`src/rtl/gg_nal_pkg.sv`:
```
// Shared constants and types for the Annex-B NAL word packer.
package gg_nal_pkg;

    localparam int unsigned ZR_W = 2;

    localparam logic [7:0] ZERO_BYTE  = 8'h00;
    localparam logic [7:0] START_BYTE = 8'h01;
    localparam logic [7:0] EPB_BYTE   = 8'h03;

    // zero_run saturates here; two zeros are enough to arm EPB/start detection
    localparam logic [ZR_W-1:0] ZERO_RUN_MAX   = ZR_W'(3);
    localparam logic [ZR_W-1:0] ZERO_RUN_ARMED = ZR_W'(2);

    typedef enum logic [1:0] {
        FILL  = 2'd0,
        FULL  = 2'd1,
        FLUSH = 2'd2
    } state_t;

endpackage

```
`src/rtl/gg_nal_byte_filter.sv`:
```
// Per-byte emulation-prevention strip and start-code detect; purely combinational,
// the caller owns the zero_run / start_pend state.
module gg_nal_byte_filter
    import gg_nal_pkg::*;
#(
    parameter bit EPB_STRIP = 1'b1
) (
    input  logic [7:0]      i_byte,
    input  logic [ZR_W-1:0] i_zero_run,
    input  logic            i_start_pend,
    output logic            o_keep_c,
    output logic            o_flag_c,
    output logic            o_epb_inc_c,
    output logic [ZR_W-1:0] o_zero_run_c,
    output logic            o_start_pend_c
);

    logic w_armed;

    assign w_armed = (i_zero_run >= ZERO_RUN_ARMED);

    always_comb begin
        o_keep_c       = 1'b1;
        o_flag_c       = 1'b0;
        o_epb_inc_c    = 1'b0;
        o_zero_run_c   = i_zero_run;
        o_start_pend_c = i_start_pend;
        if (EPB_STRIP && w_armed && (i_byte == EPB_BYTE)) begin
            o_keep_c     = 1'b0;
            o_epb_inc_c  = 1'b1;
            o_zero_run_c = '0;
        end else begin
            // the 0x01 itself carries the old pending flag; the byte after it is the header
            o_flag_c       = i_start_pend;
            o_start_pend_c = w_armed && (i_byte == START_BYTE);
            if (i_byte == ZERO_BYTE) begin
                o_zero_run_c = (i_zero_run == ZERO_RUN_MAX) ? ZERO_RUN_MAX
                                                            : i_zero_run + ZR_W'(1);
            end else begin
                o_zero_run_c = '0;
            end
        end
    end

endmodule

```
`src/rtl/gg_nal_word_packer.sv`:
```
// Packs a raw Annex-B byte stream into WID-bit big-endian words with PAD_WID-bit
// lookahead and per-byte NAL-header flags, stripping emulation-prevention bytes.
module gg_nal_word_packer
    import gg_nal_pkg::*;
#(
    parameter int unsigned WID       = 128,
    parameter int unsigned PAD_WID   = 32,
    parameter bit          EPB_STRIP = 1'b1
) (
    input  logic               clk,
    input  logic               reset,
    input  logic [7:0]         in_byte,
    input  logic               in_valid,
    input  logic               in_last,
    output logic               in_ready,
    output logic [WID-1:0]     out_bits,
    output logic [PAD_WID-1:0] out_pad,
    output logic [WID/8-1:0]   out_nal_start,
    output logic               out_valid,
    input  logic               out_ready,
    output logic               out_last,
    output logic [15:0]        epb_cnt
);

    localparam int unsigned BYTE_WID  = WID / 8;
    localparam int unsigned PAD_BYTES = PAD_WID / 8;
    localparam int unsigned D         = BYTE_WID + PAD_BYTES;
    localparam int unsigned CNT_W     = $clog2(D + 1);

    state_t              r_state;
    logic [D*8-1:0]      r_buf;
    logic [D-1:0]        r_flg;
    logic [CNT_W-1:0]    r_count;
    logic [CNT_W-1:0]    r_real_cnt;
    logic [ZR_W-1:0]     r_zero_run;
    logic                r_start_pend;
    logic                r_flush_pend;
    logic                r_padded;
    logic [15:0]         r_epb_cnt;
    logic                r_in_ready;
    logic                r_out_valid;
    logic                r_out_last;

    state_t              w_nxt_state;
    logic [D*8-1:0]      w_nxt_buf;
    logic [D-1:0]        w_nxt_flg;
    logic [CNT_W-1:0]    w_nxt_count;
    logic [CNT_W-1:0]    w_nxt_real_cnt;
    logic [ZR_W-1:0]     w_nxt_zero_run;
    logic                w_nxt_start_pend;
    logic                w_nxt_flush_pend;
    logic                w_nxt_padded;
    logic [15:0]         w_nxt_epb_cnt;
    logic                w_nxt_in_ready;
    logic                w_nxt_out_valid;
    logic                w_nxt_out_last;

    logic                w_acc;
    logic                w_take;
    logic                w_keep;
    logic                w_flag;
    logic                w_epb_inc;
    logic [ZR_W-1:0]     w_zero_run;
    logic                w_start_pend;

    assign w_acc  = in_valid && r_in_ready;
    assign w_take = r_out_valid && out_ready;

    gg_nal_byte_filter #(
        .EPB_STRIP (EPB_STRIP)
    ) u_filter (
        .i_byte         (in_byte),
        .i_zero_run     (r_zero_run),
        .i_start_pend   (r_start_pend),
        .o_keep_c       (w_keep),
        .o_flag_c       (w_flag),
        .o_epb_inc_c    (w_epb_inc),
        .o_zero_run_c   (w_zero_run),
        .o_start_pend_c (w_start_pend)
    );

    // Next-state, buffer update and next value of every registered output
    always_comb begin
        w_nxt_state      = r_state;
        w_nxt_buf        = r_buf;
        w_nxt_flg        = r_flg;
        w_nxt_count      = r_count;
        w_nxt_real_cnt   = r_real_cnt;
        w_nxt_zero_run   = r_zero_run;
        w_nxt_start_pend = r_start_pend;
        w_nxt_flush_pend = r_flush_pend;
        w_nxt_padded     = r_padded;
        w_nxt_epb_cnt    = r_epb_cnt;

        case (r_state)
            FILL: begin
                if (w_acc) begin
                    w_nxt_zero_run   = w_zero_run;
                    w_nxt_start_pend = w_start_pend;
                    if (w_epb_inc && (r_epb_cnt != 16'hFFFF)) begin
                        w_nxt_epb_cnt = r_epb_cnt + 16'd1;
                    end
                    if (w_keep) begin
                        for (int k = 0; k < D; k++) begin
                            if (CNT_W'(k) == r_count) begin
                                w_nxt_buf[(D-1-k)*8 +: 8] = in_byte;
                                w_nxt_flg[D-1-k]          = w_flag;
                            end
                        end
                        w_nxt_count = r_count + CNT_W'(1);
                    end
                    if (in_last) begin
                        w_nxt_flush_pend = 1'b1;
                    end
                    if (w_nxt_count == CNT_W'(D)) begin
                        w_nxt_state = FULL;
                    end else if (in_last) begin
                        w_nxt_state = FLUSH;
                    end
                end
            end

            FULL: begin
                if (w_take) begin
                    w_nxt_buf   = r_buf << WID;
                    w_nxt_flg   = r_flg << BYTE_WID;
                    w_nxt_count = CNT_W'(PAD_BYTES);
                    w_nxt_state = r_flush_pend ? FLUSH : FILL;
                end
            end

            FLUSH: begin
                if (!r_padded) begin
                    // zero filler past the real bytes; zero_run deliberately untouched
                    for (int k = 0; k < D; k++) begin
                        if (CNT_W'(k) >= r_count) begin
                            w_nxt_buf[(D-1-k)*8 +: 8] = ZERO_BYTE;
                            w_nxt_flg[D-1-k]          = 1'b0;
                        end
                    end
                    w_nxt_real_cnt = r_count;
                    w_nxt_count    = CNT_W'(D);
                    w_nxt_padded   = 1'b1;
                end else if (w_take) begin
                    if (r_real_cnt <= CNT_W'(BYTE_WID)) begin
                        w_nxt_buf        = '0;
                        w_nxt_flg        = '0;
                        w_nxt_count      = '0;
                        w_nxt_real_cnt   = '0;
                        w_nxt_zero_run   = '0;
                        w_nxt_start_pend = 1'b0;
                        w_nxt_flush_pend = 1'b0;
                        w_nxt_padded     = 1'b0;
                        w_nxt_state      = FILL;
                    end else begin
                        w_nxt_buf      = r_buf << WID;
                        w_nxt_flg      = r_flg << BYTE_WID;
                        w_nxt_count    = r_count - CNT_W'(BYTE_WID);
                        w_nxt_real_cnt = r_real_cnt - CNT_W'(BYTE_WID);
                    end
                end
            end

            default: begin
                w_nxt_state = FILL;
            end
        endcase

        w_nxt_in_ready  = (w_nxt_state == FILL) && (w_nxt_count < CNT_W'(D));
        w_nxt_out_valid = (w_nxt_state == FULL) || ((w_nxt_state == FLUSH) && w_nxt_padded);
        w_nxt_out_last  = (w_nxt_state == FLUSH) && w_nxt_padded
                          && (w_nxt_real_cnt <= CNT_W'(BYTE_WID));
    end

    always_ff @(posedge clk or negedge reset) begin
        if (!reset) begin
            r_state      <= FILL;
            r_buf        <= '0;
            r_flg        <= '0;
            r_count      <= '0;
            r_real_cnt   <= '0;
            r_zero_run   <= '0;
            r_start_pend <= 1'b0;
            r_flush_pend <= 1'b0;
            r_padded     <= 1'b0;
            r_epb_cnt    <= '0;
            r_in_ready   <= 1'b0;
            r_out_valid  <= 1'b0;
            r_out_last   <= 1'b0;
        end else begin
            r_state      <= w_nxt_state;
            r_buf        <= w_nxt_buf;
            r_flg        <= w_nxt_flg;
            r_count      <= w_nxt_count;
            r_real_cnt   <= w_nxt_real_cnt;
            r_zero_run   <= w_nxt_zero_run;
            r_start_pend <= w_nxt_start_pend;
            r_flush_pend <= w_nxt_flush_pend;
            r_padded     <= w_nxt_padded;
            r_epb_cnt    <= w_nxt_epb_cnt;
            r_in_ready   <= w_nxt_in_ready;
            r_out_valid  <= w_nxt_out_valid;
            r_out_last   <= w_nxt_out_last;
        end
    end

    assign in_ready      = r_in_ready;
    assign out_valid     = r_out_valid;
    assign out_last      = r_out_last;
    assign out_bits      = r_buf[D*8-1 -: WID];
    assign out_pad       = r_buf[PAD_WID-1:0];
    assign out_nal_start = r_flg[D-1 -: BYTE_WID];
    assign epb_cnt       = r_epb_cnt;

endmodule

```
`config.mk`:
```
export PLATFORM = asap7
export DESIGN_NAME = gg_nal_word_packer
export DESIGN_NICKNAME = d
export VERILOG_FILES = /design/src/rtl/gg_nal_pkg.sv /design/src/rtl/gg_nal_byte_filter.sv /design/src/rtl/gg_nal_word_packer.sv
export SDC_FILE = /design/constraint.sdc
export NUM_CORES = 1
export LEC_CHECK = 0
export BUFFER_PORTS_ARGS = -buffer_cell BUFx4_ASAP7_75t_R
export CAP_MARGIN = 20
export CORE_ASPECT_RATIO = 1.4
export CORE_MARGIN = 1.5
export CORE_UTILIZATION = 25
export CORNER = BC
export CTS_CLUSTER_DIAMETER = 25
export CTS_CLUSTER_SIZE = 8
export DETAILED_ROUTE_END_ITERATION = 8
export PLACE_DENSITY = 0.47
export SLEW_MARGIN = 5
export SYNTH_ARGS = -nofsm -noshare
export SYNTH_HDL_FRONTEND = slang
export SYNTH_SLANG_ARGS = --single-unit
```
`constraint.sdc`:
```
# times in ps, capacitances in fF
create_clock -name clk -period 270 [get_ports clk]
set_input_delay 13.5 -clock clk [delete_from_list [all_inputs] [get_ports clk]]
set_output_delay 13.5 -clock clk [all_outputs]
set_load 1 [all_outputs]
```
==> After elaboration in Yosys (flattened, before gate mapping) <==
Cells that the tools add are included.
{ "word_totals": {"in_bits": 13, "reg_bits": 216} }
{ "classes": {"n_lt_le_gt_ge": 24, "eq_ne": 76, "mux": 138, "addsub": 5, "n_reduce_logical": 39} }
{ "ops": {"columns": ["cell", "n"], "rows": [
  ["160-bit 2-to-1 mux", 6],
  ["160-bit one-hot mux with 3 select lines", 1],
  ["8-bit 2-to-1 mux", 40],
  ["7-bit AND reduction", 20],
  ["20-bit 2-to-1 mux", 6],
  ["3-bit inequality test (second input constant)", 21],
  ["5-bit 2-to-1 mux", 12],
  ["20-bit one-hot mux with 3 select lines", 1],
  ["2-bit inequality test (second input constant)", 27],
  ["1-bit 2-to-1 mux", 52],
  ["4-bit by 5-bit == test with 1-bit output (first input constant)", 8],
  ["4-bit by 5-bit >= comparator with 1-bit output (first input constant)", 8],
  ["2-bit 2-to-1 mux", 15],
  ["3-bit by 5-bit == test with 1-bit output (first input constant)", 4],
  ["5-bit == test (first input constant)", 4],
  ["3-bit by 5-bit >= comparator with 1-bit output (first input constant)", 4],
  ["5-bit >= comparator (first input constant)", 4],
  ["16-bit by 1-bit adder with 16-bit output (second input constant)", 1],
  ["16-bit inequality test (second input constant)", 1],
  ["5-bit one-hot mux with 3 select lines", 1],
  ["6-bit AND reduction", 2],
  ["2-bit by 5-bit == test with 1-bit output (first input constant)", 2],
  ["1-bit by 5-bit >= comparator with 1-bit output (first input constant)", 2],
  ["2-bit by 5-bit >= comparator with 1-bit output (first input constant)", 2],
  ["24 further kinds", 38]
]} }

==> Depth between registers and ports, before layout <==
Gate-level depths: netlist (run 1).
{ "logic_depth": {"depth_word": 12, "depth_mapped": 11, "depth_no_buf": 7} }

==> Hierarchy <==
Synthesis (run 1) repeated with hierarchy kept, for this count alone.
{ "unflattened": {"cells_unflattened": 1104, "area_unflattened_um2": 157.770} }
{ "by_module_without_submodules": {"columns": ["module", "seq_area_each_um2", "n_inst", "area_per_inst_um2", "cells_each"], "rows": [
  ["gg_nal_word_packer", 81.881, 1, 156.443, 1089],
  ["gg_nal_byte_filter", 0.000, 1, 1.327, 15]
]} }

==> Worst setup path after synthesis (run 1) <==
Ideal clock, no wire load.
{ "synth_timing": {"kind": "register -> register", "from": "register r_epb_cnt[1], in the netlist epb_cnt[1]", "to": "register r_epb_cnt[9], in the netlist epb_cnt[9]", "path_slack_ps": 14.5, "t_arrival_ps": 240.2, "stages_incl_launch_ff": 8, "cell_sequence": "DFFASRHQNx1 OR4x1 OR4x1 OR4x1 OAI21x1 OR3x1 OR2x2 XNOR2x1"} }
{ "synth_via": {"elab_chain_cells": 3, "elab_cells_between_ends": 4} }
{ "synth_rtl": {"columns": ["item", "line_no", "text"], "rows": [
  ["from (decl)", "gg_nal_word_packer.sv:39", "logic [15:0] r_epb_cnt;"],
  ["from (signal assigned)", "gg_nal_word_packer.sv:200", "r_epb_cnt <= w_nxt_epb_cnt;"],
  ["branches (longest 3 deep; another with 16-bit by 1-bit adder with 16-bit output)", null, null]
]} }
Parallel ways; which one is timed is not known.
A chain may end at the register's enable or synchronous reset.

==> Worst setup path in the final report (run 1) <==
{ "layout_timing": {"from": "register r_epb_cnt[2], in the netlist epb_cnt[2]", "to": "register r_epb_cnt[9], in the netlist epb_cnt[9]"} }
The elaborated chain is that of the path after synthesis.

==> results of run 1 <==
worst paths after layout:
path | from | endpoint | slack [ps] | cells past startpoint
worst max-delay path | epb_cnt[2] | epb_cnt[9] | 13 | 7
worst max register to register | epb_cnt[2] | epb_cnt[9] | 13 | 7
worst min register to register | r_buf[129] | r_buf[129] | 40 | 1
worst min-delay path | reset | r_flg[0] | 3 | 5
min in group clk | in_byte[6] | r_count[0] | 5 | 6
max in group asynchronous | reset | r_buf[141] | 206 | 5
through the flow:
step,hold WS [ps],utilization (%),setup WS [ps],instance area (sq um)
global placement,33.08,31.37,8.421,192.7
global route,2.145,33.51,1.846,205.8
detailed placement,34.04,31.37,6.956,192.7
finish,2.732,33.51,13.00,205.8
CTS,0.09378,33.50,12.17,205.8
floorplan,-3.404,-,14.51,165.2
area by class of cell:
type | instances | area share, %
Clock buffer | 30 | 4.463
Clock inverter | 1 | 0.1842
Inverter | 215 | 4.576
Multi-Input combinational cell | 604 | 28.28
Sequential cell | 216 | 39.78
Tap cell | 216 | 3.060
Tie cell | 216 | 4.591
Timing Repair Buffer | 316 | 15.06
flip-flops by register name, summed over array words and instances, names as in the netlist:
name,flops
epb_cnt,16
in_ready,1
out_last,1
out_valid,1
r_buf,160
r_count,5
r_flg,20
r_flush_pend,1
r_padded,1
r_real_cnt,5
r_start_pend,1
r_state,2
r_zero_run,2
power by group:
part,internal (mW),switching [mW]
Combinational,1.79,1.88
Sequential,1.72,0.271
Clock,0.981,0.533
Total,4.49,2.68
Yosys cell counts, types with 2 or more instances:
cell type / number / share of area [%]
AND2x2: 13 / 0.73
AND3x1: 20 / 1.1
AND4x1: 3 / 0.20
AND5x1: 2 / 0.15
AO21x1: 179 / 10
AO32x1: 2 / 0.15
AOI21x1: 15 / 1.1
BUFx2: 51 / 2.4
BUFx3: 28 / 1.6
DFFASRHQNx1: 216 / 53
INVx1: 214 / 6.0
NAND2x1: 56 / 3.1
NOR2x1: 149 / 8.4
OA211x2: 14 / 1.0
OA21x2: 39 / 2.6
OAI21x1: 42 / 3.1
OAI22x1: 6 / 0.56
OR2x2: 8 / 0.45
OR3x1: 18 / 1.0
OR4x1: 12 / 0.79
OR5x1: 2 / 0.15
XNOR2x1: 4 / 0.45
XNOR2x2: 9 / 0.93
metal layers:
metal,vias to the layer above,track usage [%],wire (microns)
M3,605,12.94,2065
M2,6495,14.71,1686
M5,0,1.450,128
M6,0,0,0
M4,127,2.362,413
M1,4208,-,-
M7,-,0,0
critical path, stage by stage, from the launching register on:
cell and delay [ps]:
DFFASRHQNx1 44, OR4x1 35, OR4x1 37, OR4x1 37, OAI21x1 27, OR3x1 24
OR2x2 18, XNOR2x1 15
kinds of logic (layout without fill, tap and decap cells):
logic type | Yosys count | count (layout) | share of synthesized area, %
AOI/OAI and AO/OA | 303 | 303 | 19.26
other | 1 | 216 | 0.02808
buffers and inverters | 295 | 562 | 10.08
and+or+nand+nor | 288 | 288 | 16.69
xor gates and xnor gates | 13 | 13 | 1.376
DFF | 216 | 216 | 52.56
repair_timing:
action                                 in CTS  in global routing
resized for setup                           0                  1
hold buffers                               45                  0
setup endpoints to repair                   1                  1
setup buffers                               2                  0
endpoints found under the hold margin     110                  0
==> metrics, run 1 <==
# DRC=0; Worst-Margin Slew=158.3 ps; Vias/cell=6.304; Worst slew margin=50.54%; Max IR drop VDD=0.008356 V; final net count=1612; post-DP HPWL=3085 microns; Total GRT Usage=6.444%; Finished Layout Cells=1814; Pleak=100.4 nW; Horiz. Die Dim=24.10 microns; unrepaired setup endpoints after global routing=false; Fin Clk Skew=7.384 ps; DRT iter0 DRCs=348; Max FO, Critical Path=7; antenna cells=0; Reg clk slew, reported paths=8 ps; vias in the first global route=10281; Crit Path Category=reg -> reg; arrival time worst endpoint=315 ps; final wirelength=4294 microns; Power Density=34860 nW/um^2; TritonCTS Buffers=30; register area=81.88 sq um; Max Cap Viol=0; Worst-Skew Late Latency=74 ps; Clock Path Buffers=3; Peak Freq=3.891 GHz; placed cell count=1736; CTS root buf=BUFx8; total power=7.175 mW; DIE AREA=783.9 sq um; Slew Limit Fails=0; Die H=32.53 microns; critical path capture point type=flip-flop; commonest cells after routing, fill and taps aside=DFFASRHQNx1, TIEHIx1, INVx1, BUFx4, AO21x1; Setup crit start kind=flip-flop; Routability Congestion=0.5462; CTS tree=done; TNS Setup=0 ps; class of the worst hold path=in -> async; register area share after synthesis=52.56%; Tmin final=257.0 ps; Initial Utilization=25.37%; final period utilization=95.18%; layout cell share with drive strength beyond 1=27.41%; largest net degree at the start of global routing=48; core area=614.1 sq um; port bufs=207; area delta synth->final=32.12%; Most used DFF post-synth=DFFASRHQNx1; Multi-input gate area=58.20 sq um; Hold Violations, Final=0; number of synthesized register bits=216; first-pass GRT wire length=6390 microns; Yosys warning count=1; via count=11435; Setup Viol. Count Final=0; Netlist cell types=37; post-DR wirelength/cell=2.367 microns; CP required=328 ps; Synth Cell Area=155.8 sq um; run status=completed; router iterations before antenna repair=4; # fillers=2991; H-tree Lvls=1; row count=108; Async S/R FF share, synth=100.0%; grt total ovfl=0; I/O Pins=208; cell count after synthesis=1116; clk sinks=216; antenna-violating nets left=0; Syn Area/Cell=0.1396 sq um
No activity file was read; power rests on OpenSTA's default activity.
==> run 2: changes to the inputs <==
--- a/config.mk
+++ b/config.mk
@@ -5,6 +5,7 @@
 export SDC_FILE = /design/constraint.sdc
 export NUM_CORES = 1
 export LEC_CHECK = 0
+export ABC_AREA = 1
 export BUFFER_PORTS_ARGS = -buffer_cell BUFx4_ASAP7_75t_R
 export CAP_MARGIN = 20
 export CORE_ASPECT_RATIO = 1.4
==> run 2 against run 1 <==
  * First-iteration DRC count fell by 32%
  * Global-route usage rose by 0.13 points
  * Design area rose by 1.8%
  * Setup slack got worse by 4.0 ps
  * Wire length rose by 3.6%
  * Register-to-register slack got worse by 4 ps
  * Hold slack improved by 4.7 ps
  * Non-clock buffer count fell by 23
  * Final cell count rose by 3.3%
  * Die area rose by 2.4%
  * Maximum frequency fell by 1.5%
  * Critical path depth rose by 3
==> metrics, run 2 <==
Psw=2.776 mW; Most Frequent Cell on Critical Path=NOR2x1; area delta synth->final=30.97%; Power Density=34260 nW/um^2; post-DP HPWL=3273 microns; final period utilization=96.68%; CP delay by family, top=simple AND/OR/NAND/NOR gates; core area=633.5 sq um; port bufs=207; sequential power share=26.8%; Vias/cell=6.139; Clk pwr share=21.3%; register area share after synthesis=51.20%; r2r setup slk=9 ps; Netlist cell types=35; Die H=32.93 microns; via count=11498; Horiz. Die Dim=24.38 microns; Peak Freq=3.831 GHz; Pleak=102.2 nW; Crit Path Category=reg -> reg; Reg-to-Reg End=r_buf[50]; clk sinks=216; CTS root buf=BUFx8; # fillers=3074; ranking of synthesized cells by area=DFFASRHQNx1, AO21x1, NOR2x1; Fin Clk Skew=7.258 ps; commonest cells after routing, fill and taps aside=INVx1, AO21x1, DFFASRHQNx1, TIEHIx1, NOR2x1; Max IR drop VDD=0.009306 V; first-pass GRT wire length=6531 microns; Syn Area/Cell=0.1360 sq um; area share of the largest cell type after synthesis=51.20%; Worst-Margin Slew=153.3 ps; Post-Place Setup Slack=8.208 ps; number of synthesized register bits=216; Async S/R FF share, synth=100.0%; H-tree Lvls=1; Setup Viol. Count Final=0; critical path capture point type=flip-flop; DRT iter0 DRCs=237; final setup margin=8.965 ps; layout cell share with drive strength beyond 1=24.14%; commonest non-fill, non-tap cell in the layout=INVx1; Slew Limit Fails=0; CTS tree=done; internal power=4.400 mW; final wirelength=4449 microns; post-DR wirelength/cell=2.375 microns; crit-path max cell delay=51 ps; TritonCTS Buffers=30; largest net degree at the start of global routing=40; cell count after synthesis=1176; Setup crit start kind=flip-flop; Finished Layout Cells=1873; run status=completed; Routability Congestion=0.5804; Worst slew margin=52.10%; Worst-Skew Late Latency=74 ps; antenna cells=0; slowest cell on the critical path=DFFASRHQNx1; DIE AREA=802.5 sq um; arrival time worst endpoint=329 ps; row count=110; antenna-violating nets left=0; Hold Violations, Final=0; TNS Setup=0 ps; CP cell instances=INVx3 -> NOR2x2 -> NAND2x1 -> BUFx3 -> NOR2x1 -> NOR2x1 -> OA21x2 -> OA21x2 -> NOR2x1 -> AO21x1; # DRC=0; grt total ovfl=0; class of the worst hold path=in -> async; Largest register FFs=160; placed cell count=1811; Initial Utilization=25.24%; Bufs and invs on worst path=2; Reg clk slew, reported paths=9 ps; Clock Path Buffers=3; Yosys warning count=1; Max Cap Viol=0; R2R depth=10; Logic pwr share=51.9%; Most used DFF post-synth=DFFASRHQNx1; top cells by count, synth=INVx1, AO21x1, DFFASRHQNx1, NOR2x1, BUFx2; I/O Pins=208; final net count=1667; top-count cell post-synth=INVx1; Synth Cell Area=159.9 sq um; Largest Register=r_buf; Total GRT Usage=6.573%; Yosys top cell by area=DFFASRHQNx1; Max FO, Critical Path=18; Critical R2R Launch=r_state[0]; vias in the first global route=10507; Tmin final=261.0 ps; CP required=338 ps; router iterations before antenna repair=4; Net Sw Frac=38.69%
==> run 2: cell count changes after synthesis, sizes merged, moves of 11 or more <==
cell   previous run  this run
INV             215       258
OA21             39        17
NAND3             1        12
XNOR2            13         0
OAI21            42        18
OR3              18         0
AO21            180       232
NOR2            150       225
XOR2              0        12
OA211            14         0
BUF              80        62
==> run 2: cell type report <==
| type | count | area, sq um | area share [%] |
|---|---|---|---|
| clock buffer | 31 | 9.506 | 4.539 |
| inverter | 258 | 11.46 | 5.472 |
| multi-input combinational | 639 | 61.76 | 29.49 |
| sequential | 216 | 81.88 | 39.09 |
| tap | 220 | 6.415 | 3.063 |
| tie | 216 | 9.448 | 4.511 |
| timing repair buffer | 293 | 28.97 | 13.83 |
==> run 2: logic make-up after synthesis <==
group / after synthesis / synth area share, %
compound gates: 294 / 17.10
flops: 216 / 51.20
buf+inv: 320 / 10.26
xor+xnor: 12 / 1.204
other cells: 1 / 0.02735
simple gates: 333 / 20.21
==> run 2: timing repair <==
action / 4_1_cts / 5_1_grt
hold buffers: 22 / 0
setup buffers: 0 / 9
hold endpoints to repair: 103 / 0
resized for setup: 0 / 4
setup endpoints to repair: 0 / 90
==> run 2: worst max path at each step <==
stage / endpoint / cells after the start / slack (ps) / from
finish: r_buf[50] / 10 / 9 / r_state[0]
global route: r_buf[127] / 11 / -0.4 / r_state[0]
CTS: r_buf[0] / 11 / 4 / r_state[0]
detailed placement: r_buf[50] / 10 / 8 / r_state[0]
global placement: r_flg[6] / 10 / 12 / r_state[0]
floorplan: r_buf[62] / 11 / -2 / r_state[0]
==> run 2: metal layers <==
metal  global-route usage, %  up-vias  wire (microns)  part of all wire [%]
M1                         -     4308               -                     -
M2                     15.17     6465            1790                    40
M3                     13.33      585            2141                    48
M4                     1.872      140             351                   7.9
M5                     1.687        0             165                   3.7
M6                         0        0               0                     0
M7                         0        -               0                     0
==> run 2: stage by stage <==
| step | hold slack, ps | power (mW) | instance area (sq um) | util (%) |
|---|---|---|---|---|
| 4_1_cts | 3.240 | 7.213 | 208.4 | 32.90 |
| 3_5_place_dp | 35.28 | 5.649 | 197.3 | 31.15 |
| 2_1_floorplan | -3.404 | 4.568 | 169.5 | - |
| 6_report | 7.448 | 7.176 | 209.4 | 33.06 |
| 5_1_grt | 7.355 | 7.488 | 209.4 | 33.06 |
| 3_3_place_gp | 36.43 | 5.633 | 197.3 | 31.15 |
==> run 2: worst register-to-register path: stages, from the launching register on <==
cell	delay, ps
DFFASRHQNx1	51
INVx3	15
NOR2x2	17
NAND2x1	20
BUFx3	20
NOR2x1	12
NOR2x1	21
OA21x2	21
OA21x2	35
NOR2x1	25
AO21x1	18
==> run 2: power groups by stage <==
stage	Clock, mW	Sequential, mW	Combinational, mW
after floorplan	0	1.91	2.66
after global placement	0	1.95	3.69
after detailed placement	0	1.94	3.70
after CTS	1.56	1.93	3.73
after global routing	1.60	1.95	3.94
final	1.53	1.92	3.73
